This run uses the IHP SG13G2 PDK with a modified .lib file. The gates' delay, capacitance and power values were changed, so the results differ from those of the original IHP SG13G2. The other PDK files (.lef, .gds, wire RC) are unchanged.

File: src/rtl/dm_arbiter_pkg.sv
// Shared definitions for the DM arbiter: DM command codes, arbiter FSM state
// codes and the access-alignment predicate.
package dm_arbiter_pkg;

  localparam logic [1:0] DMWR_NOP = 2'd0;
  localparam logic [1:0] DMWR_SB  = 2'd1;
  localparam logic [1:0] DMWR_SH  = 2'd2;
  localparam logic [1:0] DMWR_SW  = 2'd3;

  localparam logic [2:0] DMRE_NOP = 3'd0;
  localparam logic [2:0] DMRE_LB  = 3'd1;
  localparam logic [2:0] DMRE_LBU = 3'd2;
  localparam logic [2:0] DMRE_LH  = 3'd3;
  localparam logic [2:0] DMRE_LHU = 3'd4;
  localparam logic [2:0] DMRE_LW  = 3'd5;

  typedef enum logic [1:0] {
    DMARB_IDLE  = 2'd0,
    DMARB_ACC0  = 2'd1,
    DMARB_ACC1  = 2'd2,
    DMARB_BURST = 2'd3
  } dmarb_state_e;

  function automatic logic is_misaligned(input logic [1:0] wr, input logic [2:0] re,
                                         input logic [1:0] a);
    logic word_s;
    logic half_s;
    word_s = (wr == DMWR_SW) || (re == DMRE_LW);
    half_s = (wr == DMWR_SH) || (re == DMRE_LH) || (re == DMRE_LHU);
    return (word_s && (a != 2'd0)) || (half_s && a[0]);
  endfunction

endpackage

File: src/rtl/dm_arb_pick.sv
// Combinational two-port grant selector: fixed port-0 priority or
// round-robin on ties, steered by the port served last.
module dm_arb_pick #(
  parameter int P0_PRIO = 1
) (
  input  logic [1:0] req,
  input  logic       last,
  output logic       valid,
  output logic       gnt
);

  // Grant decode; on a round-robin tie the port not served last wins.
  always_comb begin
    valid = req[0] | req[1];
    gnt   = 1'b0;
    case (req)
      2'b01:   gnt = 1'b0;
      2'b10:   gnt = 1'b1;
      2'b11:   gnt = (P0_PRIO != 0) ? 1'b0 : ~last;
      default: gnt = 1'b0;
    endcase
  end

endmodule

File: src/rtl/dm_arbiter.sv
// Two-port arbiter/sequencer in front of the byte-addressed data memory.
// Optional build macro: DM_ARB_ALIGN_CHK_EN (reject misaligned winners, pulse err).
module dm_arbiter
  import dm_arbiter_pkg::*;
#(
  parameter int BURST_MAX = 4,
  parameter int P0_PRIO   = 1
) (
  input  logic        clk,
  input  logic        rstn,
  input  logic        p0_req,
  input  logic [1:0]  p0_we,
  input  logic [2:0]  p0_re,
  input  logic [9:0]  p0_addr,
  input  logic [31:0] p0_wdata,
  output logic        p0_ack,
  output logic [31:0] p0_rdata,
  input  logic        p1_req,
  input  logic [1:0]  p1_we,
  input  logic [2:0]  p1_re,
  input  logic [9:0]  p1_addr,
  input  logic [31:0] p1_wdata,
  input  logic [1:0]  p1_len,
  output logic        p1_ack,
  output logic [31:0] p1_rdata,
  output logic [1:0]  dm_wr,
  output logic [2:0]  dm_re,
  output logic [9:0]  dm_addr,
  output logic [31:0] dm_din,
  input  logic [31:0] dm_dout,
  output logic        err
);

  dmarb_state_e state_r, state_s;
  logic         last_r, first_r, rej_r, err_r;
  logic [1:0]   cnt_r, len_s;
  logic [31:0]  din_r, rd_s;
  logic         valid_s, gnt_s, rej_s;
  logic [1:0]   cmd_wr_s;
  logic [2:0]   cmd_re_s;
  logic [9:0]   cmd_addr_s;
  logic [31:0]  cmd_wdata_s;

  dm_arb_pick #(.P0_PRIO(P0_PRIO)) u_pick (
    .req   ({p1_req, p0_req}),
    .last  (last_r),
    .valid (valid_s),
    .gnt   (gnt_s)
  );

  // Burst beats after the first take store data straight from the requester,
  // who updates it in the cycle each ack is visible, ahead of the negedge write.
  assign dm_din = ((state_r == DMARB_BURST) && !first_r) ? p1_wdata : din_r;
  assign err    = err_r;

  // Winner's command, burst promotion to word codes, and alignment verdict.
  always_comb begin
    cmd_wr_s    = DMWR_NOP;
    cmd_re_s    = DMRE_NOP;
    cmd_addr_s  = 10'd0;
    cmd_wdata_s = 32'd0;
    rej_s       = 1'b0;
    len_s       = 2'(int'(p1_len) % BURST_MAX);
    if (gnt_s) begin
      cmd_addr_s  = p1_addr;
      cmd_wdata_s = p1_wdata;
      if (len_s != 2'd0) begin
        cmd_wr_s = (p1_we != DMWR_NOP) ? DMWR_SW : DMWR_NOP;
        cmd_re_s = (p1_re != DMRE_NOP) ? DMRE_LW : DMRE_NOP;
      end else begin
        cmd_wr_s = p1_we;
        cmd_re_s = p1_re;
      end
    end else begin
      cmd_wr_s    = p0_we;
      cmd_re_s    = p0_re;
      cmd_addr_s  = p0_addr;
      cmd_wdata_s = p0_wdata;
    end
`ifdef DM_ARB_ALIGN_CHK_EN
    rej_s = is_misaligned(cmd_wr_s, cmd_re_s, cmd_addr_s[1:0]);
`else
    rej_s = 1'b0;
`endif
  end

  // Next-state logic; a rejected winner still takes a single ack slot.
  always_comb begin
    state_s = state_r;
    rd_s    = (dm_re == DMRE_NOP) ? 32'd0 : dm_dout;
    case (state_r)
      DMARB_IDLE: begin
        if (!valid_s)                               state_s = DMARB_IDLE;
        else if (!gnt_s)                            state_s = DMARB_ACC0;
        else if ((len_s == 2'd0) || rej_s)          state_s = DMARB_ACC1;
        else                                        state_s = DMARB_BURST;
      end
      DMARB_ACC0:  state_s = DMARB_IDLE;
      DMARB_ACC1:  state_s = DMARB_IDLE;
      DMARB_BURST: state_s = (cnt_r == 2'd0) ? DMARB_IDLE : DMARB_BURST;
      default:     state_s = DMARB_IDLE;
    endcase
  end

  // State register.
  always_ff @(posedge clk or negedge rstn) begin
    if (!rstn) state_r <= DMARB_IDLE;
    else       state_r <= state_s;
  end

  // Command registers, beat counter, acks and captured read data.
  always_ff @(posedge clk or negedge rstn) begin
    if (!rstn) begin
      dm_wr    <= DMWR_NOP;
      dm_re    <= DMRE_NOP;
      dm_addr  <= 10'd0;
      din_r    <= 32'd0;
      p0_ack   <= 1'b0;
      p1_ack   <= 1'b0;
      p0_rdata <= 32'd0;
      p1_rdata <= 32'd0;
      err_r    <= 1'b0;
      last_r   <= 1'b0;
      first_r  <= 1'b0;
      rej_r    <= 1'b0;
      cnt_r    <= 2'd0;
    end else begin
      p0_ack <= 1'b0;
      p1_ack <= 1'b0;
      err_r  <= 1'b0;
      case (state_r)
        DMARB_IDLE: begin
          if (valid_s) begin
            last_r  <= gnt_s;
            cnt_r   <= len_s;
            first_r <= 1'b1;
            rej_r   <= rej_s;
            dm_wr   <= rej_s ? DMWR_NOP : cmd_wr_s;
            dm_re   <= rej_s ? DMRE_NOP : cmd_re_s;
            if (!rej_s) begin
              dm_addr <= cmd_addr_s;
              din_r   <= cmd_wdata_s;
            end else begin
              dm_addr <= dm_addr;
              din_r   <= din_r;
            end
          end else begin
            dm_wr <= DMWR_NOP;
            dm_re <= DMRE_NOP;
          end
        end
        DMARB_ACC0: begin
          p0_ack   <= 1'b1;
          p0_rdata <= rd_s;
          err_r    <= rej_r;
          dm_wr    <= DMWR_NOP;
          dm_re    <= DMRE_NOP;
        end
        DMARB_ACC1: begin
          p1_ack   <= 1'b1;
          p1_rdata <= rd_s;
          err_r    <= rej_r;
          dm_wr    <= DMWR_NOP;
          dm_re    <= DMRE_NOP;
        end
        DMARB_BURST: begin
          p1_ack   <= 1'b1;
          p1_rdata <= rd_s;
          first_r  <= 1'b0;
          if (cnt_r == 2'd0) begin
            dm_wr <= DMWR_NOP;
            dm_re <= DMRE_NOP;
          end else begin
            cnt_r   <= cnt_r - 2'd1;
            dm_addr <= dm_addr + 10'd4;
          end
        end
        default: begin
          dm_wr <= DMWR_NOP;
          dm_re <= DMRE_NOP;
        end
      endcase
    end
  end

endmodule
File: config.mk
export PLATFORM = ihp-sg13g2
export DESIGN_NAME = dm_arbiter
export DESIGN_NICKNAME = d
export VERILOG_FILES = /design/src/rtl/dm_arbiter_pkg.sv /design/src/rtl/dm_arb_pick.sv /design/src/rtl/dm_arbiter.sv
export SDC_FILE = /design/constraint.sdc
export NUM_CORES = 1
export LEC_CHECK = 0
export BUFFER_PORTS_ARGS = -buffer_cell sg13g2_buf_1
export CAP_MARGIN = 25
export CORE_MARGIN = 24
export CORE_UTILIZATION = 30
export DETAILED_ROUTE_END_ITERATION = 16
export LIB_FILES = /design/modified/sg13g2_stdcell_typ_1p20V_25C.lib
export PLACE_DENSITY = 0.49
export SLEW_MARGIN = 30
export SYNTH_ARGS = -nofsm -noshare
export SYNTH_HDL_FRONTEND = slang
export SYNTH_SLANG_ARGS = --single-unit
File: constraint.sdc
create_clock -name clk -period 2.43 [get_ports clk]
set_input_delay 0.486 -clock clk [delete_from_list [all_inputs] [get_ports clk]]
set_output_delay 0.486 -clock clk [all_outputs]
set_load 0.05 [all_outputs]
File: ihp-sg13g2_excerpts/config.mk
# Excerpt of ihp-sg13g2/config.mk
# A value set with ?= is a default, which the design's own settings replace.
export DONT_USE_CELLS += \
sg13g2_lgcp_1 \
sg13g2_sighold \
sg13g2_slgcp_1 \
sg13g2_dfrbp_2
export IO_PLACER_V ?= Metal2
export IO_PLACER_H ?= Metal3
export CORE_MARGIN ?= 17.5
export PLACE_DENSITY ?= 0.65
export MIN_ROUTING_LAYER    ?= Metal2
export MAX_ROUTING_LAYER    ?= Metal5
File: ihp-sg13g2_excerpts/tech.lef
# Excerpt of ihp-sg13g2/lef/sg13g2_tech.lef
LAYER Metal2
  TYPE ROUTING ;
  DIRECTION VERTICAL ;
  PITCH 0.48 ;
  WIDTH 0.20 ;
END Metal2
LAYER Metal3
  TYPE ROUTING ;
  DIRECTION HORIZONTAL ;
  PITCH 0.42 ;
  WIDTH 0.20 ;
END Metal3
LAYER Metal4
  TYPE ROUTING ;
  DIRECTION VERTICAL ;
  PITCH 0.48 ;
  WIDTH 0.20 ;
END Metal4
LAYER Metal5
  TYPE ROUTING ;
  DIRECTION HORIZONTAL ;
  PITCH 0.42 ;
  WIDTH 0.20 ;
END Metal5
# Excerpt of ihp-sg13g2/lef/sg13g2_stdcell.lef
SITE CoreSite
  CLASS CORE ;
  SIZE 0.48 BY 3.78 ;
END CoreSite
File: ihp-sg13g2_excerpts/setRC.tcl
# Excerpt of ihp-sg13g2/setRC.tcl
# Resistance in kohm and capacitance in pF, per um of wire. Final timing uses extracted values instead.
set_layer_rc -layer Metal2 -resistance 2.53519E-03 -capacitance 1.69121E-04
set_layer_rc -layer Metal3 -resistance 1.54329E-03 -capacitance 1.82832E-04
set_layer_rc -layer Metal4 -resistance 6.31424E-04 -capacitance 1.66454E-04
set_layer_rc -layer Metal5 -resistance 6.84051E-04 -capacitance 8.57431E-05
set_wire_rc -signal -resistance 2.07259E-03 -capacitance 1.73072E-04
set_wire_rc -clock -resistance 2.48603E-03 -capacitance 1.44812E-04
File: ihp-sg13g2_excerpts/modified/cells.lib
/* Modified .lib (not the original IHP SG13G2 values) */
/* Excerpt of the modified library that the flow read. It holds, for a selection of cell families,
   the type with the most instances after synthesis of run 1. It also covers part of the worst setup
   path after synthesis of run 1. Some of that path's arcs have their delay table, with only the
   index points near the path's slews and loads. Of an arc's conditions, only those that set its
   delay on the path are kept. Further tables are examples, with their first few index points only.
   Other cells, attributes and tables are omitted. */
/* /design/modified/sg13g2_stdcell_typ_1p20V_25C.lib (modified) */
library (sg13g2_stdcell_typ_1p20V_25C) {
  delay_model : table_lookup;
  capacitive_load_unit (1,pf);
  leakage_power_unit : "1pW";
  time_unit : "1ns";
  voltage_unit : "1V";
  nom_voltage : 1.2;
  power_lut_template (POWER_7x7ds1) {
    variable_1 : input_transition_time;
    variable_2 : total_output_net_capacitance;
  }
  lu_table_template (TIMING_DELAY_7x7ds1) {
    variable_1 : input_net_transition;
    variable_2 : total_output_net_capacitance;
  }
  power_lut_template (passive_POWER_7x1ds1) {
    variable_1 : input_transition_time;
  }
  cell (sg13g2_a22oi_1) {
    area : 10.8486;
    cell_leakage_power : 129.144;
    pin (Y) {
      direction : "output";
      function : "!((A1*A2)+(B1*B2))";
      timing () {
        related_pin : "A1";
        timing_sense : negative_unate;
        timing_type : combinational;
        cell_rise (TIMING_DELAY_7x7ds1) {
          index_1 ("0.0186, 0.0966");
          index_2 ("0.001, 0.0234, 0.039");
          values ( \
            "0.0475863, 0.163284, 0.242652", \
            "0.0721846, 0.192593, 0.27229" \
          );
        }
      }
    }
    pin (A1) {
      direction : "input";
      capacitance : 0.00248289;
      rise_capacitance : 0.00246446;
      fall_capacitance : 0.00250132;
    }
    pin (A2) {
      direction : "input";
      capacitance : 0.00247655;
      rise_capacitance : 0.00251765;
      fall_capacitance : 0.00243546;
    }
    pin (B1) {
      direction : "input";
      capacitance : 0.0024303;
      rise_capacitance : 0.00254004;
      fall_capacitance : 0.00232056;
    }
    pin (B2) {
      direction : "input";
      capacitance : 0.00241231;
      rise_capacitance : 0.00246303;
      fall_capacitance : 0.0023616;
    }
  }
  cell (sg13g2_and2_1) {
    area : 9.072;
    cell_leakage_power : 116.969;
    pin (X) {
      direction : "output";
      function : "(A*B)";
      timing () {
        related_pin : "A";
        timing_sense : positive_unate;
        timing_type : combinational;
        cell_rise (TIMING_DELAY_7x7ds1) {
          index_1 ("0.0186, 0.0966");
          index_2 ("0.001, 0.0234, 0.039");
          values ( \
            "0.0967943, 0.19722, 0.261026", \
            "0.143791, 0.245638, 0.309333" \
          );
        }
      }
    }
    pin (A) {
      direction : "input";
      capacitance : 0.00269511;
      rise_capacitance : 0.00269703;
      fall_capacitance : 0.00269318;
    }
    pin (B) {
      direction : "input";
      capacitance : 0.00268829;
      rise_capacitance : 0.00274487;
      fall_capacitance : 0.0026317;
    }
  }
  cell (sg13g2_buf_1) {
    area : 7.2576;
    cell_leakage_power : 121.349;
    pin (X) {
      direction : "output";
      function : "A";
    }
    pin (A) {
      direction : "input";
      capacitance : 0.00210495;
      rise_capacitance : 0.00213224;
      fall_capacitance : 0.00207767;
    }
  }
  cell (sg13g2_buf_2) {
    area : 9.072;
    pin (X) {
      direction : "output";
      function : "A";
      timing () {
        related_pin : "A";
        timing_sense : positive_unate;
        timing_type : combinational;
        cell_rise (TIMING_DELAY_7x7ds1) {
          index_1 ("0.0186, 0.0966");
          index_2 ("0.001, 0.0468, 0.078");
          values ( \
            "0.0493401, 0.111058, 0.149571", \
            "0.0822874, 0.144956, 0.183427" \
          );
        }
      }
    }
    pin (A) {
      direction : "input";
      capacitance : 0.00243591;
      rise_capacitance : 0.00247659;
      fall_capacitance : 0.00239523;
    }
  }
  cell (sg13g2_buf_8) {
    area : 23.5872;
    pin (X) {
      direction : "output";
      function : "A";
      timing () {
        related_pin : "A";
        timing_sense : positive_unate;
        timing_type : combinational;
        cell_rise (TIMING_DELAY_7x7ds1) {
          index_1 ("0.0186, 0.0966, 0.174");
          index_2 ("0.001, 0.1872");
          values ( \
            "0.049166, 0.113266", \
            "0.0824371, 0.147572", \
            "0.104083, 0.170945" \
          );
        }
      }
    }
    pin (A) {
      direction : "input";
      capacitance : 0.00796618;
      rise_capacitance : 0.00809923;
      fall_capacitance : 0.00783313;
    }
  }
  cell (sg13g2_dfrbpq_1) {
    area : 48.9888;
    cell_leakage_power : 418.623;
    pin (Q) {
      direction : "output";
      function : "IQ";
      timing () {
        related_pin : "CLK";
        timing_sense : non_unate;
        timing_type : rising_edge;
        cell_rise (TIMING_DELAY_7x7ds1) {
          index_1 ("0.0186, 0.0966");
          index_2 ("0.001, 0.0234");
          values ( \
            "0.187574, 0.265867", \
            "0.23266, 0.311642" \
          );
        }
      }
    }
    pin (CLK) {
      direction : "input";
      capacitance : 0.00293586;
      rise_capacitance : 0.00314751;
      fall_capacitance : 0.00268893;
      internal_power () {
        rise_power (passive_POWER_7x1ds1) {
          index_1 ("0.0186, 0.0966, 0.174");
          values ( \
            "0.0118201, 0.0114067, 0.011435" \
          );
        }
      }
    }
    pin (D) {
      direction : "input";
      capacitance : 0.0015048;
      rise_capacitance : 0.0014941;
      fall_capacitance : 0.0015155;
    }
    pin (RESET_B) {
      direction : "input";
      capacitance : 0.00539186;
      rise_capacitance : 0.00540239;
      fall_capacitance : 0.00538308;
    }
    ff (IQ,IQN) {
      clear : "RESET_B'";
      clocked_on : "CLK";
      next_state : "D";
    }
  }
  cell (sg13g2_inv_1) {
    area : 5.4432;
    cell_leakage_power : 35.2818;
    pin (Y) {
      direction : "output";
      function : "!(A)";
      timing () {
        related_pin : "A";
        timing_sense : negative_unate;
        timing_type : combinational;
        cell_rise (TIMING_DELAY_7x7ds1) {
          index_1 ("0.0186, 0.0966, 0.174");
          index_2 ("0.001, 0.0234, 0.039");
          values ( \
            "0.0242663, 0.100178, 0.151202", \
            "0.0470034, 0.150307, 0.203364", \
            "0.058362, 0.190015, 0.24926" \
          );
        }
      }
    }
    pin (A) {
      direction : "input";
      capacitance : 0.0025807;
      rise_capacitance : 0.00262728;
      fall_capacitance : 0.00253414;
    }
  }
  cell (sg13g2_mux2_1) {
    area : 18.144;
    cell_leakage_power : 248.802;
    pin (X) {
      direction : "output";
      function : "(!S*A0)+(S*A1)";
      timing () {
        related_pin : "S";
        timing_sense : negative_unate;
        timing_type : combinational;
        when : "(A0 * !A1)";
        cell_fall (TIMING_DELAY_7x7ds1) {
          index_1 ("0.0186, 0.0966");
          index_2 ("0.039, 0.0648");
          values ( \
            "0.378073, 0.469505", \
            "0.430566, 0.522012" \
          );
        }
      }
      internal_power () {
        related_pin : "S";
        rise_power (POWER_7x7ds1) {
          index_1 ("0.0186, 0.0966, 0.174");
          index_2 ("0.001, 0.0234, 0.039");
          values ( \
            "0.00780602, 0.00813334, 0.00815699", \
            "0.00772747, 0.00803819, 0.00808841", \
            "0.00770064, 0.00795047, 0.00800344" \
          );
        }
      }
    }
    pin (A0) {
      direction : "input";
      capacitance : 0.00266933;
      rise_capacitance : 0.00271009;
      fall_capacitance : 0.00262856;
    }
    pin (A1) {
      direction : "input";
      capacitance : 0.00276923;
      rise_capacitance : 0.00280982;
      fall_capacitance : 0.00272863;
    }
    pin (S) {
      direction : "input";
      capacitance : 0.0048483;
      rise_capacitance : 0.00489273;
      fall_capacitance : 0.00480387;
    }
  }
  cell (sg13g2_nand2_2) {
    area : 10.8864;
    pin (Y) {
      direction : "output";
      function : "!(A*B)";
      timing () {
        related_pin : "B";
        timing_sense : negative_unate;
        timing_type : combinational;
        cell_fall (TIMING_DELAY_7x7ds1) {
          index_1 ("0.0186, 0.0966");
          index_2 ("0.001, 0.0468, 0.078");
          values ( \
            "0.0466203, 0.185127, 0.277551", \
            "0.0797241, 0.236513, 0.329932" \
          );
        }
      }
    }
    pin (A) {
      direction : "input";
      capacitance : 0.00581528;
      rise_capacitance : 0.00591159;
      fall_capacitance : 0.00571899;
    }
    pin (B) {
      direction : "input";
      capacitance : 0.00594166;
      rise_capacitance : 0.0061904;
      fall_capacitance : 0.00569291;
    }
  }
  cell (sg13g2_nand3_1) {
    area : 9.072;
    cell_leakage_power : 54.9264;
    pin (Y) {
      direction : "output";
      function : "!(A*B*C)";
    }
    pin (A) {
      direction : "input";
      capacitance : 0.00299496;
      rise_capacitance : 0.00303237;
      fall_capacitance : 0.00295755;
    }
    pin (B) {
      direction : "input";
      capacitance : 0.00312987;
      rise_capacitance : 0.00323951;
      fall_capacitance : 0.00302023;
    }
    pin (C) {
      direction : "input";
      capacitance : 0.00309834;
      rise_capacitance : 0.00322426;
      fall_capacitance : 0.00297241;
    }
  }
  cell (sg13g2_nor2_1) {
    area : 7.2576;
    pin (Y) {
      direction : "output";
      function : "!(A+B)";
      timing () {
        related_pin : "B";
        timing_sense : negative_unate;
        timing_type : combinational;
        cell_rise (TIMING_DELAY_7x7ds1) {
          index_1 ("0.0186, 0.0966, 0.174");
          index_2 ("0.001, 0.0234");
          values ( \
            "0.0570644, 0.270293", \
            "0.0938925, 0.327133", \
            "0.113785, 0.380683" \
          );
        }
      }
    }
    pin (A) {
      direction : "input";
      capacitance : 0.00261498;
      rise_capacitance : 0.00259047;
      fall_capacitance : 0.00263949;
    }
    pin (B) {
      direction : "input";
      capacitance : 0.00251039;
      rise_capacitance : 0.00257378;
      fall_capacitance : 0.00244699;
    }
  }
  cell (sg13g2_nor3_1) {
    area : 9.072;
    cell_leakage_power : 68.4606;
    pin (Y) {
      direction : "output";
      function : "!(A+B+C)";
    }
    pin (A) {
      direction : "input";
      capacitance : 0.00258944;
      rise_capacitance : 0.00255431;
      fall_capacitance : 0.00262457;
    }
    pin (B) {
      direction : "input";
      capacitance : 0.00259914;
      rise_capacitance : 0.00259088;
      fall_capacitance : 0.00260742;
    }
    pin (C) {
      direction : "input";
      capacitance : 0.00249293;
      rise_capacitance : 0.00255951;
      fall_capacitance : 0.00242635;
    }
  }
  cell (sg13g2_o21ai_1) {
    area : 9.072;
    cell_leakage_power : 108.91;
    pin (Y) {
      direction : "output";
      function : "!((A1+A2)*B1)";
      timing () {
        related_pin : "A1";
        timing_sense : negative_unate;
        timing_type : combinational;
        cell_rise (TIMING_DELAY_7x7ds1) {
          index_1 ("0.0186, 0.0966");
          index_2 ("0.001, 0.0234, 0.039");
          values ( \
            "0.0648363, 0.216918, 0.321054", \
            "0.0924879, 0.248351, 0.352762" \
          );
        }
      }
      internal_power () {
        related_pin : "B1";
        rise_power (POWER_7x7ds1) {
          index_1 ("0.0186, 0.0966");
          index_2 ("0.001, 0.0234");
          values ( \
            "0.00181245, 0.00236207", \
            "0.00164831, 0.00210947" \
          );
        }
      }
    }
    pin (A1) {
      direction : "input";
      capacitance : 0.00273096;
      rise_capacitance : 0.00280599;
      fall_capacitance : 0.00265593;
    }
    pin (A2) {
      direction : "input";
      capacitance : 0.00270589;
      rise_capacitance : 0.00285731;
      fall_capacitance : 0.00255446;
    }
    pin (B1) {
      direction : "input";
      capacitance : 0.0025998;
      rise_capacitance : 0.00267269;
      fall_capacitance : 0.00252691;
    }
  }
  cell (sg13g2_or2_1) {
    area : 9.072;
    cell_leakage_power : 65.4901;
    pin (X) {
      direction : "output";
      function : "(A+B)";
      timing () {
        related_pin : "A";
        timing_sense : positive_unate;
        timing_type : combinational;
        cell_rise (TIMING_DELAY_7x7ds1) {
          index_1 ("0.0186, 0.0966");
          index_2 ("0.001, 0.0234, 0.039");
          values ( \
            "0.0924414, 0.200639, 0.271869", \
            "0.15339, 0.262446, 0.333763" \
          );
        }
      }
    }
    pin (A) {
      direction : "input";
      capacitance : 0.00288844;
      rise_capacitance : 0.00287738;
      fall_capacitance : 0.00289948;
    }
    pin (B) {
      direction : "input";
      capacitance : 0.00268763;
      rise_capacitance : 0.00274828;
      fall_capacitance : 0.00262697;
    }
  }
  cell (sg13g2_tielo) {
    area : 7.2576;
    cell_leakage_power : 34.1303;
    pin (L_LO) {
      direction : "output";
      function : "0";
    }
  }
}
The following results are with the modified .lib, not the original.
# --- After elaboration in Yosys (flattened, before gate mapping) ---
# Index checks and enable logic that the tools add are counted.
totals:
  regBits: 118
  wordCells: 68
classes:
  n_addsub: 2
  n_eq_ne: 7
  mux: 32
  bitwise: 1
  reduce_logical: 15
op_table:
  columns: ["operator", "count"]
  rows:
  - ["2-to-1 mux 32 bit", 3]
  - ["2-to-1 mux 10 bit", 3]
  - ["2-to-1 mux 2 bit", 10]
  - ["case mux 10 bit (2 select lines)", 1]
  - ["2-to-1 mux 3 bit", 5]
  - ["case mux 2 bit (3 select lines)", 2]
  - ["adder 10 x 3 -> 10 bit, second input constant", 1]
  - ["case mux 3 bit (3 select lines)", 1]
  - ["== test 2 bit, second input constant", 3]
  - ["zero test 2 bit", 3]
  - ["nonzero test 2 bit", 3]
  - ["2-to-1 mux 1 bit", 5]
  - ["!= test 2 bit, second input constant", 2]
  - ["case mux 2 bit (2 select lines)", 1]
  - ["AND reduction 2 bit", 2]
  - ["OR reduction 2 bit", 2]
  - ["zero test 3 bit", 1]
  - ["AND reduction 3 bit", 1]
  - ["nonzero test 3 bit", 1]
  - ["== test 2 x 1 -> 1 bit, second input constant", 1]
  - ["!= test 2 x 1 -> 1 bit, second input constant", 1]
  - ["case mux 1 bit (2 select lines)", 1]
  - ["subtractor 2 x 1 -> 2 bit, second input constant", 1]
  - ["logical AND 1 bit", 1]
  - ["2 further kinds", 2]

# --- Depth between registers and ports, before layout ---
# Gate-level depths: netlist of run 1.
logic_depth:
  depth_word: 6
  depth_mapped: 7
  mapped_depth_nobuf: 4

# --- Hierarchy ---
# Synthesis of run 1 repeated with hierarchy kept, for this count alone.
unflattened:
  hier_cells: 609
  hier_area_um2: 10379.9
modules_own_cells:
  columns: ["module", "n_inst", "cells_per_inst", "area_per_inst_um2", "seq_area_each_um2"]
  rows:
  - ["dm_arbiter", 1, 607, 10361.8, 5829.7]
  - ["dm_arb_pick", 1, 2, 18.1, 0.0]

# --- Worst setup path after synthesis of run 1 ---
# OpenSTA, ideal clock, no wires.
synth_path:
  path_kind: "flip-flop to output port"
  from: "register state_r[1]"
  to: "output port dm_din[10]"
  arrival_ns: 1.067
  slack_ns: 0.877
  stages_incl_launch_ff: 7
  path_buffers: 3
  cell_sequence: "dfrbpq_1 > buf_8 > nand2_2 > nor2_1 > buf_2 > buf_8 > mux2_1"
synth_via:
  elab_chain_cells: 3
synth_lines:
  columns: ["element", "line", "source"]
  rows:
  - ["start, declared", "dm_arbiter.sv:34", "dmarb_state_e state_r, state_s;"]
  - ["start signal, assigned", "dm_arbiter.sv:108", "else state_r <= state_s;"]
  - ["== test 2 bit", "dm_arbiter.sv:53", "assign dm_din = ((state_r == DMARB_BURST) && !first_r) ? p1_wdata : din_r;"]
  - ["logical AND 1 bit", "dm_arbiter.sv:53", null]
  - ["2-to-1 mux 32 bit", "dm_arbiter.sv:53", null]
  - ["end, declared", "dm_arbiter.sv:29", "output logic [31:0] dm_din,"]
# Every way passes these cells.

# --- Worst setup path after layout of run 1 ---
layout_path:
  from: "register state_r[1]"
  to: "output port dm_din[17]"
# The elaborated chain is that of the path after synthesis.

# --- Cells and area after synthesis of run 1, for the excerpt's cell types ---
synth_cells_by_type:
  columns: ["lib_cell", "count", "total_area_um2"]
  rows:
  - ["dfrbpq_1", 118, 5780.7]
  - ["mux2_1", 110, 1995.8]
  - ["o21ai_1", 80, 725.8]
  - ["inv_1", 75, 408.2]
  - ["nand3_1", 69, 626.0]
  - ["buf_1", 21, 152.4]
  - ["buf_8", 12, 283.0]
  - ["a22oi_1", 10, 108.5]
  - ["or2_1", 8, 72.6]
  - ["buf_2", 7, 63.5]
  - ["and2_1", 5, 45.4]
  - ["nor3_1", 4, 36.3]
  - ["nor2_1", 4, 29.0]
  - ["nand2_2", 3, 32.7]
  - ["tielo", 1, 7.3]
  - ["types not in the excerpt (15)", 39, 533.4]
  - ["total", 566, 10900.5]

# --- Worst setup path after synthesis of run 1, arc by arc ---
# OpenSTA, ideal clock, no wires.
synth_launch:
  path_kind: "flip-flop to output port"
  launch_clk_at_ns: 0.0000
synth_path_arcs:
  columns: ["lib_cell", "arc", "edge_in_out", "in_slew_ns", "load_cap_pF", "arc_delay_ns", "out_arrival_ns"]
  rows:
  - ["dfrbpq_1", "CLK -> Q", "rise -> rise", 0.0000, 0.0096, 0.2068, 0.2068]
  - ["buf_8", "A -> X", "rise -> rise", 0.0602, 0.0239, 0.0748, 0.2816]
  - ["nand2_2", "B -> Y", "rise -> fall", 0.0240, 0.0070, 0.0671, 0.3488]
  - ["nor2_1", "B -> Y", "fall -> rise", 0.0474, 0.0025, 0.0852, 0.4339]
  - ["buf_2", "A -> X", "rise -> rise", 0.0725, 0.0341, 0.1172, 0.5511]
  - ["buf_8", "A -> X", "rise -> rise", 0.0706, 0.0489, 0.0880, 0.6391]
  - ["mux2_1", "S -> X", "rise -> fall", 0.0348, 0.0500, 0.4280, 1.0671]
synth_path_end:
  arrival_ns: 1.0671
  required_time_ns: 1.9440
  slack_ns: 0.8769

The following results are with the modified .lib, not the original.
==> parameters.txt, run 1 <==
Parameter                              Value

Route
  Routed length per instance ... slightly above 30 um
  Antenna viol nets, final ... 0
  DRC viols ... 0
  Total Routed Length ... about 28,000 um
  Drt pass-1 iters ... 4
  Drt via density ... between 5 and 6
  Vias ... between 4,000 and 5,000
  Drt initial violations ... 181

Setup path
  Worst path arrival time ... 1730 ps
  Data required, critical path ... approximately 1900 ps
  Reg-to-reg slack, setup ... 870 ps
  Worst Setup End Kind ... primary output
  Type of element launching the critical path ... flip-flop
  Path type of the worst setup path ... reg2out
  Crit-path max FO ... 8

Flow run
  Max-cap viol count ... 0

Timing
  RSZ-0062 raised after global routing ... no
  Pins over their fanout limit ... 1
  Worst-margin pin slew ... around 370 ps
  Final clock skew ... 3.23 ps
  Normalized max-slew margin ... about 85%
  Setup total negative slack ... 0 ps
  Maximum frequency from static timing analysis ... approximately 450 MHz
  Fin crit share ... 91.1%
  Shortest period the worst path allows ... 2210 ps
  Number of hold violations in the final report ... 0
  Count of final setup violators ... 0
  Max-slew violation count ... 0

Final layout
  Non-filler cells in the finished layout ... 901
  Area Overhead vs Synth ... 33.6%
  Antenna diode count ... 0
  Fin nets ... roughly 1,000
  Fraction of final layout cells with drive strength greater than 1 ... a little over a tenth

Synth
  Number of distinct library cell variants in the gate-level netlist after synthesis ... 30
  Area of the mapped netlist ... between 10,000 and 15,000 um^2
  Net count after synthesis ... around 700
  Sequential-to-total area share from yosys stat ... around 53%
  Syn. warnings ... 1
  Gate count of the mapped netlist ... ~570
  Mapped Avg Cell Area ... approximately 19 um^2
  Number of synthesized register bits ... 118

GRT
  First-pass GRT wire length ... around 41,000 um
  Aggregate global-route resource usage ... under 10%
  Aggregate global routing overflow ... 0
  Vias in the first global route ... 5,716
  Maximum number of pins on one net before global-route repair ... 17
  Initial antenna violation count ... 0

Power and ir drop
  Worst supply voltage drop on vdd ... ~0.012 V
  Total power density per cell area ... around 740 nW/um^2
  Clock Power Share ... 24.9%
  Switching power ... about 0.0035 W
  Combinational group share of total power ... roughly a third
  Leakage dissipation ... ~900 nW
  Power share of the sequential group ... 40.8%
  Sw frac ... approximately a third
  Cell internal pwr ... about 0.0073 W

Floorplan
  Standard-cell row count ... 49
  Die Height ... about 240 um
  Tap cells ... 0
  Initial Util ... 30.9%
  Die width ... approximately 240 um
  Ports placed on the boundary ... ~250
  Die area ... roughly 57,000 um^2
  Std-Cell Core Area ... 35,300 um^2

Clocking
  Number of buffers added by the clock tree synthesis step ... 49
  Number of hold buffers added after cts ... 0
  # H-tree levels ... 5
  CTS clk-pin slew, worst paths ... around 20 ps
  Clock tree from TritonCTS ... done
  Clk sink count ... approximately 120
  CTS max path bufs ... 3
  Root buffer cell ... sg13g2_buf_8
  Clock insertion delay at the later pin of the skew report ... around 300 ps

Place
  Half-perimeter wire length of the detailed placement result ... roughly 23,000 um
  Cell Count Post-Placement ... ~840
  Port-buffer cells ... ~240
  Final estimated routing congestion in global placement ... about 0.60

Min path
  Path type of the worst min-delay path ... reg2reg

Run status
  Violated checks ... fanout limit
  Status ... finished, violations left
layout by cell type, fill, tap and decap left out:
| cell type | instances |
|---|---|
| sg13g2_buf_1 | 290 |
| sg13g2_dfrbpq_1 | 118 |
| sg13g2_mux2_1 | 110 |
| sg13g2_o21ai_1 | 80 |
| sg13g2_inv_1 | 75 |
| sg13g2_nand3_1 | 69 |
| sg13g2_buf_8 | 55 |
| sg13g2_buf_16 | 16 |
| sg13g2_nand2_1 | 10 |
| sg13g2_a22oi_1 | 10 |
| sg13g2_buf_4 | 10 |
| sg13g2_or2_1 | 8 |
| sg13g2_buf_2 | 8 |
| sg13g2_a21oi_1 | 6 |
| sg13g2_and2_1 | 5 |
| sg13g2_nor2_1 | 4 |
| sg13g2_a21o_1 | 4 |
| sg13g2_nor3_1 | 4 |
| sg13g2_nor2_2 | 3 |
| sg13g2_nand2_2 | 3 |
| sg13g2_nand2b_1 | 2 |
| sg13g2_nor2b_1 | 2 |
| sg13g2_nor2b_2 | 1 |
| sg13g2_and2_2 | 1 |
| sg13g2_nand2b_2 | 1 |
| sg13g2_or3_1 | 1 |
| sg13g2_and4_1 | 1 |
| sg13g2_nor3_2 | 1 |
| sg13g2_and3_1 | 1 |
| sg13g2_nand4_1 | 1 |
| sg13g2_tielo | 1 |
path summary, 6_finish.rpt:
check / start / endpoint / cells past startpoint
worst max-delay path: state_r[1] / dm_din[17] / 6
worst min-delay path: p1_rdata[21] / p1_rdata[21] / 2
worst max register to register: state_r[0] / din_r[23] / 4
worst min register to register: p1_rdata[21] / p1_rdata[21] / 2
max in group asynchronous: rstn / din_r[0] / 4
min in group asynchronous: rstn / din_r[8] / 2
stage by stage:
step	hold WS [ps]	power, W	util [%]	cell area (um^2)	setup WS [ps]
after CTS	333	0.0108	41.3	14600	89.7
after floorplan	255	0.00704	-	10900	877
after detailed placement	326	0.00812	36.6	12900	417
after global routing	343	0.0112	41.3	14600	51.0
after global placement	323	0.00813	36.6	12900	443
final	327	0.0107	41.3	14600	215
registers in the layout (all words and copies together), names as in the netlist:
register  cells
din_r        32
p0_rdata     32
p1_rdata     32
dm_addr      10
dm_re         3
cnt_r         2
dm_wr         2
state_r       2
first_r       1
p0_ack        1
p1_ack        1
cell usage after synthesis:
cell	n	area share, %
sg13g2_nor2_1	4	0.27
sg13g2_a21oi_1	6	0.50
sg13g2_a21o_1	4	0.47
sg13g2_buf_16	4	1.7
sg13g2_nand2b_2	1	0.13
sg13g2_nand2_1	10	0.67
sg13g2_or2_1	8	0.67
sg13g2_and4_1	1	0.13
sg13g2_and2_1	5	0.42
sg13g2_buf_1	21	1.4
sg13g2_o21ai_1	80	6.7
sg13g2_mux2_1	110	18
sg13g2_and3_1	1	0.12
sg13g2_nor3_1	4	0.33
sg13g2_or3_1	1	0.12
sg13g2_buf_8	12	2.6
sg13g2_nand4_1	1	0.10
sg13g2_dfrbpq_1	118	53
sg13g2_nor3_2	1	0.15
sg13g2_inv_1	75	3.7
sg13g2_buf_2	7	0.58
sg13g2_nor2b_2	1	0.12
sg13g2_nand2b_1	2	0.17
sg13g2_nor2b_1	2	0.17
sg13g2_nor2_2	3	0.30
sg13g2_nand3_1	69	5.7
sg13g2_a22oi_1	10	1.0
sg13g2_tielo	1	0.067
sg13g2_nand2_2	3	0.30
sg13g2_and2_2	1	0.10
cell families (layout without fill, tap and decap cells):
group / count (synthesis) / after routing / synth area share, %
other cells: 1 / 1 / 0.0666
buf+inv: 119 / 454 / 9.99
compound gates: 100 / 100 / 8.62
mux: 110 / 110 / 18.3
flops: 118 / 118 / 53.0
simple gates: 118 / 118 / 9.99
cell type report:
class	instances	area (um^2)
Tie cell	1	7.26
Sequential cell	118	5780
Fill cell	2178	20700
Inverter	75	408
Timing Repair Buffer	320	2700
Multi-Input combinational cell	328	4020
Clock buffer	59	1650
critical path, stage by stage, from the launching register on:
cell and delay, ps:
sg13g2_dfrbpq_1 290, sg13g2_nand2_2 160, sg13g2_nor2_1 130, sg13g2_buf_1 190, sg13g2_buf_1 210, sg13g2_mux2_1 350, sg13g2_buf_8 100
what timing repair did:
action | CTS | global route
setup buffers | 0 | 0
resized for setup | 0 | 2
endpoints found under the setup margin | 0 | 8
hold endpoints to repair | 0 | 0
layer usage:
layer	global-route usage [%]	vias up	wire [um]
Metal3	12.9	26	15500
Metal2	12.7	2227	11900
Metal5	0	-	0
Metal4	0	0	126
Metal1	-	2679	-
power by group through the flow:
stage               clock network, W  logic (W)  registers (W)
finish                       0.00268    0.00368        0.00438
global route                 0.00282    0.00395        0.00446
CTS                          0.00271    0.00373        0.00440
detailed placement                 0    0.00372        0.00440
global placement                   0    0.00371        0.00442
floorplan                          0    0.00186        0.00518
(Power assumes the default switching activity.)
==> run 2: changes to the inputs <==
Settings changed: ABC_AREA from default to 1, SKIP_CTS_REPAIR_TIMING from default to 1.
The following results are with the modified .lib, not the original.
==> run 2 against run 1 <==
The flow still finishes with violations (fanout limit). Critical path depth increased by 1. Register-to-register slack gained 200 ps. Routed wire length is 5.1% higher.
==> parameters.txt, run 2 <==
Parameter                              Value

Timing
  Setup total negative slack ... 0 ps (unchanged)
  Number of hold violations in the final report ... 0 (unchanged)
  Fin crit share ... 85.9% (-5.3 points)
  Final clock skew ... 4.41 ps (+1.18 ps)
  Setup WS post-layout ... 344 ps (+129 ps)
  Worst-margin pin slew ... 551 ps (+185 ps)
  Count of final setup violators ... 0 (unchanged)
  Max-slew violation count ... 0 (unchanged)
  RSZ-0062 raised after global routing ... no
  Pins over their fanout limit ... 1 (unchanged)
  Maximum frequency from static timing analysis ... 479 MHz (+6.2%)
  Normalized max-slew margin ... 78.0% (-7.4 points)
  Shortest period the worst path allows ... 2090 ps (-129 ps)

Setup path
  Crit-path max FO ... 8 (unchanged)
  Cell Chain, Critical Path ... nand2_2 > nor2_2 > buf_1 > buf_1 > nand2_1 > o21ai_1 > buf_1
  Slowest library cell on the worst path ... sg13g2_nor2_2
  Type of element launching the critical path ... flip-flop
  Path type of the worst setup path ... reg2out
  Delay of the slowest critical-path stage ... 300 ps (-50 ps)
  Most prevalent standard cell on the critical path ... sg13g2_buf_1
  Worst Setup End Kind ... primary output
  Worst path arrival time ... 1600 ps (-130 ps)
  Data required, critical path ... 1940 ps (about the same)

Final layout
  Most common cell after layout, fill and taps aside ... sg13g2_buf_1
  Fin nets ... 1,148 (+12%)
  Largest regs ... din_r x32, p0_rdata x32, p1_rdata x32
  Antenna diode count ... 0 (unchanged)
  Area Overhead vs Synth ... 36.8%
  Most frequent cells in the layout ... sg13g2_buf_1, sg13g2_dfrbpq_1, sg13g2_a21oi_1
  Number of fillers in the final layout ... 2,131 (-2.2%)
  Fraction of final layout cells with drive strength greater than 1 ... 7.81% (-3.2 points)
  Non-filler cells in the finished layout ... 1,024 (+14%)

Clocking
  # H-tree levels ... 5 (unchanged)
  CTS max path bufs ... 3 (unchanged)
  Root buffer cell ... sg13g2_buf_8
  Clock insertion delay at the later pin of the skew report ... 300 ps (about the same)
  Clk sink count ... 118 (unchanged)
  Clock tree from TritonCTS ... done
  CTS clk-pin slew, worst paths ... 20 ps (about the same)
  Number of buffers added by the clock tree synthesis step ... 49 (unchanged)

Route
  Vias ... 5,637 (+14%)
  Drt pass-1 iters ... 4 (unchanged)
  Antenna viol nets, final ... 0 (unchanged)
  Routed length per instance ... 28.3 um (-7.5%)
  Drt initial violations ... 226 (+25%)
  DRC viols ... 0 (unchanged)
  Total Routed Length ... 29,000 um (+5.1%)
  Drt via density ... 5.50 (+0.57%)

Synth
  Xor and xnor area share after synthesis ... 0% (unchanged)
  Area share of the largest cell type after synthesis ... 55.8% (+2.8 points)
  Syn. warnings ... 1 (unchanged)
  Combinational family with the most area after synthesis ... compound AO/OA/AOI/OAI gates
  Most area-hungry cell type in the Yosys netlist ... sg13g2_dfrbpq_1
  Post-synth top flop ... sg13g2_dfrbpq_1
  Number of distinct library cell variants in the gate-level netlist after synthesis ... 26 (-13%)
  Leading cell types by count after synthesis ... sg13g2_dfrbpq_1, sg13g2_a21oi_1, sg13g2_inv_1, sg13g2_nand2_1, sg13g2_nor2_1
  Mux contribution to synthesized area ... 0.526% (-18 points)
  Area of the mapped netlist ... 10,400 um^2 (-5.0%)
  Gate count of the mapped netlist ... 677 (+20%)
  Top cells by area, synth ... sg13g2_dfrbpq_1, sg13g2_a21oi_1, sg13g2_nand2_1
  Area fraction in compound gates after synthesis ... 19.5% (+11 points)
  Number of synthesized register bits ... 118 (unchanged)
  Mapped Avg Cell Area ... 15.3 um^2 (-21%)
  Count leader, synth ... sg13g2_dfrbpq_1
  Share of synthesized cell area in and, or, nand and nor gates ... 15.5% (+5.5 points)
  Net count after synthesis ... 809 (+16%)
  Sequential-to-total area share from yosys stat ... 55.8% (+2.8 points)

Place
  Cell Count Post-Placement ... 965 (+15%)
  Worst slack at placement ... 407 ps (-10.3 ps)
  Port-buffer cells ... 244 (unchanged)
  Final estimated routing congestion in global placement ... 0.606 (+1.7%)
  Half-perimeter wire length of the detailed placement result ... 24,000 um (+5.2%)

Floorplan
  Die Height ... 234 um (-2.0%)
  Std-Cell Core Area ... 33,700 um^2 (-4.5%)
  Die width ... 234 um (-2.0%)
  Standard-cell row count ... 48 (-2.0%)
  Die area ... 54,700 um^2 (-4.0%)
  Tap cells ... 0 (unchanged)
  Initial Util ... 30.7% (-0.16 points)
  Ports placed on the boundary ... 246 (unchanged)

GRT
  Initial antenna violation count ... 0 (unchanged)
  First-pass GRT wire length ... 43,400 um (+5.4%)
  Metal3 layer usage reported by global route ... 13.0% (+0.17 points)
  Layer with the highest usage ... Metal2
  Maximum number of pins on one net before global-route repair ... 17 (unchanged)
  Aggregate global-route resource usage ... 7.07% (+0.65 points)
  Metal4 Track Usage GR ... 0% (unchanged)
  Metal2 usage in global routing ... 15.4% (+2.7 points)
  Vias in the first global route ... 6,011 (+5.2%)
  Aggregate global routing overflow ... 0 (unchanged)

Power and ir drop
  Total power density per cell area ... 774 nW/um^2 (+4.9%)
  Leakage dissipation ... 837 nW (-7.2%)
  Worst supply voltage drop on vdd ... 0.00679 V (-41%)

Flow run
  Max-cap viol count ... 0 (unchanged)

Run status
  Status ... finished, violations left
  Violated checks ... fanout limit

Min path
  Path type of the worst min-delay path ... reg2reg
run 2: cell types whose count changed after synthesis, moves of 36 or more:
cell            change
sg13g2_a21oi_1    +109
sg13g2_mux2_1     -107
sg13g2_nand2_1     +71
sg13g2_nor2_1      +71
sg13g2_nand3_1     -67
sg13g2_a22oi_1     +37
sg13g2_o21ai_1     -36
run 2: report_power, final:
| part | switching (W) | internal, W | total (W) |
|---|---|---|---|
| clock | 0.000763 | 0.00192 | 0.00269 |
| combinational | 0.00278 | 0.000996 | 0.00377 |
| sequential | 0.000266 | 0.00423 | 0.00450 |
run 2: cells by family (layout without fill, tap and decap cells):
group / Yosys count / in the layout
AO/OA/AOI/OAI: 211 / 211
AND/OR/NAND/NOR: 204 / 204
buffers and inverters: 140 / 487
flip-flops: 118 / 118
multiplexers: 3 / 3
other: 1 / 1
run 2: cell type report:
type / count / area, um^2 / area share, %
tie cells: 1 / 7.26 / 0.0512
repair buffers: 333 / 2530 / 17.8
multi-input cells: 418 / 3680 / 26.0
flip-flops and latches: 118 / 5780 / 40.8
inverters: 95 / 521 / 3.68
clock buffers: 59 / 1650 / 11.6
run 2: worst max-delay path, delay by kind of cell (launching register included):
kind	cells	cell delay (ps)
simple gates	3	530
flops	1	230
compound gates	1	50
buf+inv	3	470
run 2: routing by layer:
metal   wire, um  vias up
Metal2     13600     2562
Metal3     15100       67
Metal1         -     3008
Metal4       328        0
Metal5         0        -
run 2: final timing paths:
kind,from,to,slack (ps),depth (start not counted)
setup / recovery,state_r[0],dm_din[8],340,7
hold / removal,cnt_r[1],cnt_r[1],340,2
setup reg to reg,state_r[0],din_r[16],1070,9
hold reg to reg,cnt_r[1],cnt_r[1],340,2
max in group asynchronous,rstn,p1_rdata[14],1320,4
min in group asynchronous,rstn,dm_addr[6],590,2
run 2: stage by stage:
step                      power (W)  instance area, um^2  utilization (%)  hold WS (ps)
after floorplan             0.00719                10400                -           276
after global placement      0.00834                12500             37.1           328
after detailed placement    0.00835                12500             37.1           329
after CTS                    0.0111                14200             42.0           338
after global routing         0.0115                14200             42.0           349
final                        0.0110                14200             42.0           339
==> run 3: changes to the inputs <==
Settings changed: CORE_ASPECT_RATIO from default to 0.9, TNS_END_PERCENT from default to 5.
The following results are with the modified .lib, not the original.
==> run 3 against run 2 <==
The run still ends with fanout limit unresolved. Cell area shrank 0.13%. Cell count unchanged. Non-clock buffer count unchanged. Sequential share of layout area increased by 0.052 points. Worst setup slack worse by 44 ps. Via count is 2.1% lower. Clock power barely moved. Sequential power about the same. Fmax decreased by 2.1%. Power is essentially flat. Highest routed layer unchanged.
==> parameters.txt, run 3 (same netlist as run 2, synthesis figures left out) <==
Parameter                              Value

Floorplan
  Tap cells ... 0 (unchanged)
  Die width ... 244 um (+4.3%)
  Die Height ... 224 um (-4.1%)
  Die area ... 54,700 um^2 (about the same)
  Standard-cell row count ... 45 (-6.3%)
  Std-Cell Core Area ... 33,200 um^2 (-1.4%)
  Initial Util ... 31.2% (+0.44 points)
  Ports placed on the boundary ... 246 (unchanged)

GRT
  Maximum number of pins on one net before global-route repair ... 17 (unchanged)
  First-pass GRT wire length ... 43,000 um (-0.95%)
  Aggregate global-route resource usage ... 6.99% (-0.083 points)
  Vias in the first global route ... 6,051 (+0.67%)
  Initial antenna violation count ... 0 (unchanged)
  Aggregate global routing overflow ... 0 (unchanged)

Setup path
  Delay of the slowest critical-path stage ... 230 ps (-70 ps)
  Crit-path max FO ... 8 (unchanged)
  Worst path arrival time ... 1640 ps (+40 ps)
  Launching point of the worst reg2reg path ... state_r[0]
  Worst Setup End Kind ... primary output
  Reg-to-reg slack, setup ... 910 ps (-160 ps)
  Path type of the worst setup path ... reg2out
  Type of element launching the critical path ... flip-flop
  Most prevalent standard cell on the critical path ... sg13g2_buf_1
  Data required, critical path ... 1940 ps (about the same)
  Reg2Reg Depth ... 9 (unchanged)
  Cell Chain, Critical Path ... nand2_2 > nor2_1 > buf_1 > buf_1 > buf_1 > nand2_1 > o21ai_1 > buf_1
  Slowest library cell on the worst path ... sg13g2_dfrbpq_1
  Reg-to-reg endpoint ... din_r[13]

Clocking
  Clk sink count ... 118 (unchanged)
  Root buffer cell ... sg13g2_buf_8
  # H-tree levels ... 5 (unchanged)
  Number of buffers added by the clock tree synthesis step ... 49 (unchanged)
  CTS clk-pin slew, worst paths ... 20 ps (about the same)
  Clock tree from TritonCTS ... done
  Clock insertion delay at the later pin of the skew report ... 300 ps (about the same)
  CTS max path bufs ... 3 (unchanged)

Final layout
  Fin nets ... 1,148 (unchanged)
  Most frequent cells in the layout ... sg13g2_buf_1, sg13g2_dfrbpq_1, sg13g2_a21oi_1
  Area Overhead vs Synth ... 36.6%
  Fraction of final layout cells with drive strength greater than 1 ... 8.01% (+0.20 points)
  Number of fillers in the final layout ... 2,094 (-1.7%)
  Antenna diode count ... 0 (unchanged)
  Most common cell after layout, fill and taps aside ... sg13g2_buf_1
  Largest regs ... din_r x32, p0_rdata x32, p1_rdata x32

Timing
  Normalized max-slew margin ... 79.3% (+1.3 points)
  Pins over their fanout limit ... 1 (unchanged)
  RSZ-0062 raised after global routing ... no
  Count of final setup violators ... 0 (unchanged)
  Worst-margin pin slew ... 518 ps (-32.2 ps)
  Setup WS post-layout ... 300 ps (-43.7 ps)
  Final clock skew ... 3.18 ps (-1.23 ps)
  Maximum frequency from static timing analysis ... 469 MHz (-2.1%)
  Max-slew violation count ... 0 (unchanged)
  Shortest period the worst path allows ... 2130 ps (+43.7 ps)
  Number of hold violations in the final report ... 0 (unchanged)
  Fin crit share ... 87.7% (+1.8 points)
  Setup total negative slack ... 0 ps (unchanged)

Power and ir drop
  Cell internal pwr ... 0.00716 W (about the same)
  Worst supply voltage drop on vdd ... 0.00925 V (+36%)
  Switching power ... 0.00381 W (about the same)
  Combinational group share of total power ... 34.4% (about the same)
  Leakage dissipation ... 820 nW (-2.0%)
  Sw frac ... 34.7% (about the same)
  Power share of the sequential group ... 41.1% (about the same)
  Total power ... 0.0110 W (about the same)
  Clock Power Share ... 24.4% (about the same)
  Total power density per cell area ... 775 nW/um^2 (+0.19%)

Place
  Half-perimeter wire length of the detailed placement result ... 24,400 um (+1.6%)
  Worst slack at placement ... 607 ps (+200 ps)
  Port-buffer cells ... 244 (unchanged)
  Final estimated routing congestion in global placement ... 0.589 (-2.9%)

Run status
  Violated checks ... fanout limit
  Status ... finished, violations left

Route
  Amount of wire on Metal3 after detailed routing ... 15,800 um (+4.4%)
  Routed length per instance ... 28.5 um (+0.86%)
  Metal4 WL ... 413 um (+26%)
  WL Metal2 ... 13,100 um (-3.7%)
  Drt pass-1 iters ... 4 (unchanged)
  Antenna viol nets, final ... 0 (unchanged)
  Topmost layer with routed signal wires ... Metal4
  DRC viols ... 0 (unchanged)
  Total Routed Length ... 29,200 um (+0.86%)
  Vias ... 5,518 (-2.1%)
  Drt via density ... 5.39 (-2.1%)
  Drt initial violations ... 211 (-6.6%)

Flow run
  Max-cap viol count ... 0 (unchanged)

Min path
  Hold wc startpoint ... din_r[31]
  Min-Delay Path Depth ... 2 (unchanged)
  Path type of the worst min-delay path ... reg2reg
  Hold Path End ... din_r[31]
## run 3: changes by cell type in the layout (fill, tap and decap cells not counted)
cell	change
sg13g2_buf_1	-3
sg13g2_buf_8	-1
sg13g2_nor2_2	-1
sg13g2_buf_2	+5
sg13g2_buf_4	-1
sg13g2_nor2_1	+1
## run 3: critical path: cells and delay by family, from the launching register on
kind	cells	cell delay, ps
AND/OR/NAND/NOR	3	430
buffers and inverters	4	640
flip-flops	1	230
AO/OA/AOI/OAI	1	50
## run 3: power groups by stage
stage / Sequential, W / Clock (W) / Combinational, W
CTS: 0.00452 / 0.00272 / 0.00384
floorplan: 0.00553 / 0 / 0.00166
global placement: 0.00452 / 0 / 0.00384
global route: 0.00459 / 0.00283 / 0.00414
detailed placement: 0.00453 / 0 / 0.00383
finish: 0.00451 / 0.00268 / 0.00378
## run 3: how the worst max path moves through the flow
stage	start	to	slack, ps
4_1_cts	state_r[1]	dm_din[27]	270
6_report	state_r[1]	dm_din[28]	300
3_5_place_dp	state_r[1]	dm_din[24]	610
5_1_grt	state_r[0]	dm_din[28]	70
3_3_place_gp	state_r[1]	dm_din[25]	640
2_1_floorplan	state_r[1]	dm_din[10]	940
## run 3: through the flow
stage | cell area, um^2 | instances | hold slack, ps | util, %
3_5_place_dp | 12500 | 965 | 331 | 37.6
5_1_grt | 14100 | 1024 | 338 | 42.6
2_1_floorplan | 10400 | 677 | 276 | -
4_1_cts | 14100 | 1024 | 340 | 42.6
6_report | 14100 | 1024 | 337 | 42.6
3_3_place_gp | 12500 | 965 | 331 | 37.6
## run 3: layout make-up
| cell class | instances | area, um^2 | area share, % |
|---|---|---|---|
| tie | 1 | 7.26 | 0.0513 |
| timing repair buffer | 333 | 2510 | 17.7 |
| inverter | 95 | 521 | 3.68 |
| sequential | 118 | 5780 | 40.9 |
| clock buffer | 59 | 1650 | 11.7 |
| multi-input combinational | 418 | 3680 | 26.0 |
## run 3: routing by layer
layer	GRT usage (%)	vias up
Metal5	0	-
Metal4	0.133	0
Metal2	14.1	2479
Metal1	-	2994
Metal3	13.6	45
